**config.mk**
```make
export PLATFORM = ihp-sg13g2
export DESIGN_NAME = mem_port_arbiter
export DESIGN_NICKNAME = d
export VERILOG_FILES = /design/src/rtl/mem_port_arbiter.sv
export SDC_FILE = /design/constraint.sdc
export NUM_CORES = 1
export LEC_CHECK = 0
export ABC_AREA = 1
export CORE_UTILIZATION = 35
export CTS_CLUSTER_SIZE = 8
export DETAILED_ROUTE_END_ITERATION = 6
export DONT_BUFFER_PORTS = 1
export PLACE_DENSITY = 0.55
export SLEW_MARGIN = 20
export SYNTH_ARGS = -nofsm -noshare
export SYNTH_HDL_FRONTEND = slang
export SYNTH_SLANG_ARGS = --single-unit
```
**constraint.sdc**
```tcl
create_clock -name clk -period 0.9 [get_ports clk]
set_input_delay 0.18 -clock clk [delete_from_list [all_inputs] [get_ports clk]]
set_output_delay 0.18 -clock clk [all_outputs]
set_load 0.005 [all_outputs]
```
**src/rtl/mem_port_arbiter.sv**
```systemverilog
`timescale 1ns/1ps
// Round-robin arbiter sharing one single-port memory between the fetch
// and data requesters, with a fixed-latency access and registered read data.
module mem_port_arbiter #(
    parameter int LAT = 2
) (
    input  logic        clk,
    input  logic        rst,
    input  logic        if_req,
    input  logic [31:0] if_addr,
    output logic [31:0] if_rdata,
    output logic        if_ack,
    input  logic        dm_req,
    input  logic        dm_we,
    input  logic        dm_byte,
    input  logic [31:0] dm_addr,
    input  logic [31:0] dm_wdata,
    output logic [31:0] dm_rdata,
    output logic        dm_ack,
    output logic        mem_en,
    output logic        mem_we,
    output logic        mem_byte,
    output logic [31:0] mem_addr,
    output logic [31:0] mem_wdata,
    input  logic [31:0] mem_rdata,
    output logic        busy
);

    localparam logic [1:0] IDLE   = 2'd0;
    localparam logic [1:0] ACCESS = 2'd1;
    localparam logic [1:0] RESP   = 2'd2;
    localparam logic [3:0] LATC   = 4'(LAT);

    logic [1:0]  state;
    logic [3:0]  cnt;
    logic        last;
    logic        own;
    logic        we_r;
    logic        byte_r;
    logic [31:0] addr_r;
    logic [31:0] wdata_r;
    logic        grant;
    logic        pick;

    // pick: 1 selects the data port; a tie goes to whoever was not served last
    always_comb begin
        grant = if_req | dm_req;
        pick  = (if_req & dm_req) ? ~last : dm_req;
    end

    always_ff @(posedge clk or negedge rst) begin
        if (!rst) begin
            state    <= IDLE;
            cnt      <= 4'd0;
            last     <= 1'b1;
            own      <= 1'b0;
            we_r     <= 1'b0;
            byte_r   <= 1'b0;
            addr_r   <= 32'd0;
            wdata_r  <= 32'd0;
            if_rdata <= 32'd0;
            dm_rdata <= 32'd0;
        end else begin
            unique case (state)
                IDLE: begin
                    if (grant) begin
                        own     <= pick;
                        addr_r  <= pick ? dm_addr : if_addr;
                        wdata_r <= pick ? dm_wdata : wdata_r;
                        we_r    <= pick & dm_we;
                        byte_r  <= pick & dm_byte;
                        cnt     <= LATC;
                        state   <= ACCESS;
                    end
                end
                ACCESS: begin
                    if (cnt == 4'd0) begin
                        if (!we_r) begin
                            if (own) dm_rdata <= mem_rdata;
                            else     if_rdata <= mem_rdata;
                        end
                        state <= RESP;
                    end else begin
                        cnt <= cnt - 4'd1;
                    end
                end
                RESP: begin
                    last  <= own;
                    state <= IDLE;
                end
                default: state <= IDLE;
            endcase
        end
    end

    // write strobe only on the first access cycle so a store writes once
    always_comb begin
        mem_en    = (state == ACCESS);
        mem_we    = mem_en & we_r & (cnt == LATC);
        mem_byte  = mem_en & byte_r;
        mem_addr  = addr_r;
        mem_wdata = wdata_r;
        if_ack    = (state == RESP) & ~own;
        dm_ack    = (state == RESP) & own;
        busy      = (state != IDLE);
    end

endmodule

```
==> results by group <==
Clocking
  – H-Tree Level Count: 5
  – Root Buffer Master: buf_8
  – Number of CTS-inserted buffers: 49
  – Clock tree sinks: roughly 140
  – CTS Buffer Depth: 3
  – Clock latency on the worst-skew pair: between 0.3 and 0.4 ns
  – Clk pin slew, worst setup/hold paths: 0.02 ns
  – CTS tree: done

Timing
  – Pins over their fanout limit: 2
  – Hold WS: -0.0352 ns
  – Setup TNS Final: -21.75 ns
  – Final min period: roughly 1.2 ns
  – Worst Setup Slack, final: -0.348 ns
  – Actual slew at the worst max-slew pin: ~0.40 ns
  – RSZ-0062 raised after global routing: yes
  – Worst Clk Skew: approximately 0.0058 ns
  – Max-slew violations: 0
  – Setup-failing EPs final: 137
  – Hold Fails Final Rpt: 20
  – Worst relative slew slack: 0.842
  – Period utilization: 1.39
  – Fmax: 0.801 GHz

Floorplanning
  – Core ar.: 32200 um2
  – Tapcells: 0
  – Die footprint: 47100 um2
  – Top Ports: roughly 270
  – Initial Utilization: 0.360
  – Die width: between 200 and 250 um
  – Die Ht: about 220 um
  – FP Rows: 47

Global route
  – First-pass GRT wire length: 44500 um
  – Total grt overflow: 0
  – Largest net degree at the start of global routing: approximately 120
  – Total Routing Usage GR: 0.0829
  – Vias in the first global route: 5691
  – Antenna violations before repair: 0

Yosys
  – Syn Std Cell Area: between 10000 and 15000 um2
  – Xor and xnor area share after synthesis: 0.00125
  – Main combinational cell family by area after synthesis: simple AND/OR/NAND/NOR gates
  – Post-synthesis compound-gate area fraction: 0.0332
  – YS warnings: 1
  – Syn_area_per_cell: roughly 17 um2
  – Synth Register Bits: 138
  – Post-synthesis simple-gate area fraction: 0.292
  – Synth Instances: roughly 690
  – Post-Syn Nets: slightly above 800
  – Post-synthesis mux area share: 0
  – Sequential area share after synthesis: 0.583
  – Netlist cell types: 21

Placement
  – Area after DPL: between 10000 and 15000 um2
  – # port buffers: 0
  – Dpl ws: -0.244 ns
  – Detailed placement HPWL: approximately 21000 um
  – Final GP Congestion: roughly 0.62

Routing
  – Post-DRT Antenna Nets: 0
  – Via density: approximately 6.0
  – DRT Wirelength: 30200 um
  – DRT iter0 DRCs: about 280
  – Drt first pass iters: 4
  – Avg WL per Cell: roughly 32 um
  – Post-route DRC violation count: 0
  – Via count: roughly 5600

Power
  – Max VDD drop: roughly 27 mV
  – Power per Cell Area: between 1500 and 2000 nW/um2
  – Leakage: ~1.2 uW

Setup path
  – Register-to-register path setup slack: -0.28 ns
  – Most used cell, CP: buf_2
  – Critical R2R Launch: state[1]
  – Critical path required time: between 0.7 and 0.8 ns
  – Setup crit end kind: output port
  – Slowest stage cell, crit path: dfrbpq_2
  – Critical path class: flop to output port
  – Cell Chain, Critical Path: buf_2, nor2_2, buf_8, nand2_2, nor4_2, buf_2
  – Reg2reg end: dm_rdata[26]
  – Worst setup SP type: flop
  – Buf/Inv on CP: 3
  – Arr. time, crit path: about 1.1 ns
  – Largest delay share family, worst path: buffers and inverters
  – Worst reg2reg path depth: 11
  – Worst path max stage delay: approximately 0.18 ns
  – CP Max Fanout: 6

Final layout
  – Cell area after layout: roughly 16000 um2
  – Filler Cells Inserted: 1710
  – Final net count: between 1000 and 1500
  – Layout cell share with drive strength beyond 1: 0.163
  – Layout area overhead: 39.5%
  – Antenna cell count: 0

Hold path
  – Hold Path Class: primary input to async pin

Outcome
  – Outcome: finished with violations
  – Failing checks: negative hold slack, max-fanout violations, negative setup slack

Job
  – Max-cap viol count: 0
## logic make-up after synthesis
| family | after synthesis |
|---|---|
| flops | 138 |
| buf+inv | 91 |
| compound gates | 42 |
| simple gates | 420 |
| xor+xnor | 1 |
## stage by stage
stage / total power [uW] / instances / util
global placement: 19200 / 743 / 0.373
global route: 29700 / 942 / 0.502
detailed placement: 19400 / 743 / 0.373
floorplan: 17200 / 692 / -
finish: 28300 / 942 / 0.502
CTS: 28200 / 937 / 0.498
## per-layer routing
layer   up-vias  GRT usage  wire [um]  part of all wire
Metal1     2789          -          -                 -
Metal2     2671      0.201      15400              0.51
Metal3      184      0.136      13900              0.46
Metal4        2    0.00121        917             0.030
Metal5        -          0         10           0.00033
## synth_stat cells
cell,count,area (um2)
a21o_1,1,12.7
a21oi_1,7,63.5
buf_1,3,21.8
buf_16,6,272
buf_2,13,118
buf_4,18,261
buf_8,5,118
dfrbpq_1,138,6760
inv_1,42,229
inv_2,2,14.5
inv_4,2,21.8
nand2_1,236,1710
nand2_2,3,32.7
nand2b_1,65,590
nand3_1,102,925
nor2_1,7,50.8
nor2_2,5,54.4
nor3_1,1,9.07
nor4_1,1,10.9
o21ai_1,34,308
xnor2_1,1,14.5
## state kept, by name (all words and copies together) (netlist names)
name       flops
mem_wdata     32
state          2
we_r           1
last           1
byte_r         1
mem_addr      32
own            1
cnt            4
if_rdata      32
dm_rdata      32
## worst max-delay path by stage
stage / from / endpoint / slack [ns] / depth (start not counted)
floorplan: state[0] / dm_rdata[0] / 0.02 / 8
global placement: state[1] / dm_rdata[3] / -0.23 / 7
detailed placement: state[1] / dm_rdata[4] / -0.24 / 7
CTS: state[1] / mem_we / -0.36 / 6
global route: state[1] / mem_we / -0.44 / 6
finish: state[1] / mem_we / -0.35 / 6
## placed cells by master (no fill, tap or decap)
| cell type | count |
|---|---|
| inv_2 | 3 |
| nand2b_1 | 65 |
| nor2_1 | 3 |
| nor4_2 | 1 |
| nor2_2 | 9 |
| dfrbpq_2 | 3 |
| dlygate4sd3_1 | 117 |
| inv_1 | 51 |
| nand2_1 | 231 |
| a21oi_1 | 6 |
| buf_8 | 62 |
| buf_1 | 42 |
| o21ai_1 | 34 |
| nor3_2 | 1 |
| inv_4 | 2 |
| dfrbpq_1 | 135 |
| buf_2 | 22 |
| buf_16 | 25 |
| xnor2_1 | 1 |
| a21o_1 | 1 |
| nand2_2 | 8 |
| a21oi_2 | 1 |
| buf_4 | 17 |
| nand3_1 | 102 |
## timing repair
item,CTS,global route
hold endpoints to repair,139,15
hold buffers,114,3
resized for setup,49,23
setup endpoints to repair,138,150
pin swaps,69,22
setup buffers,22,4
## final cells by class
class                           instances  area, um2  area share
Inverter                               46        267      0.0165
Multi-Input combinational cell        463       3840       0.237
Timing Repair Buffer                  236       3750       0.232
Clock inverter                         10       54.4     0.00336
Clock buffer                           49       1500      0.0929
Sequential cell                       138       6770       0.418
## report_power, final
group          internal (uW)  switching (uW)
registers              12500            1730
clock network           5290            2230
logic                   3400            3140
total                  21200            7100
Power figures use the tool's default switching activity.
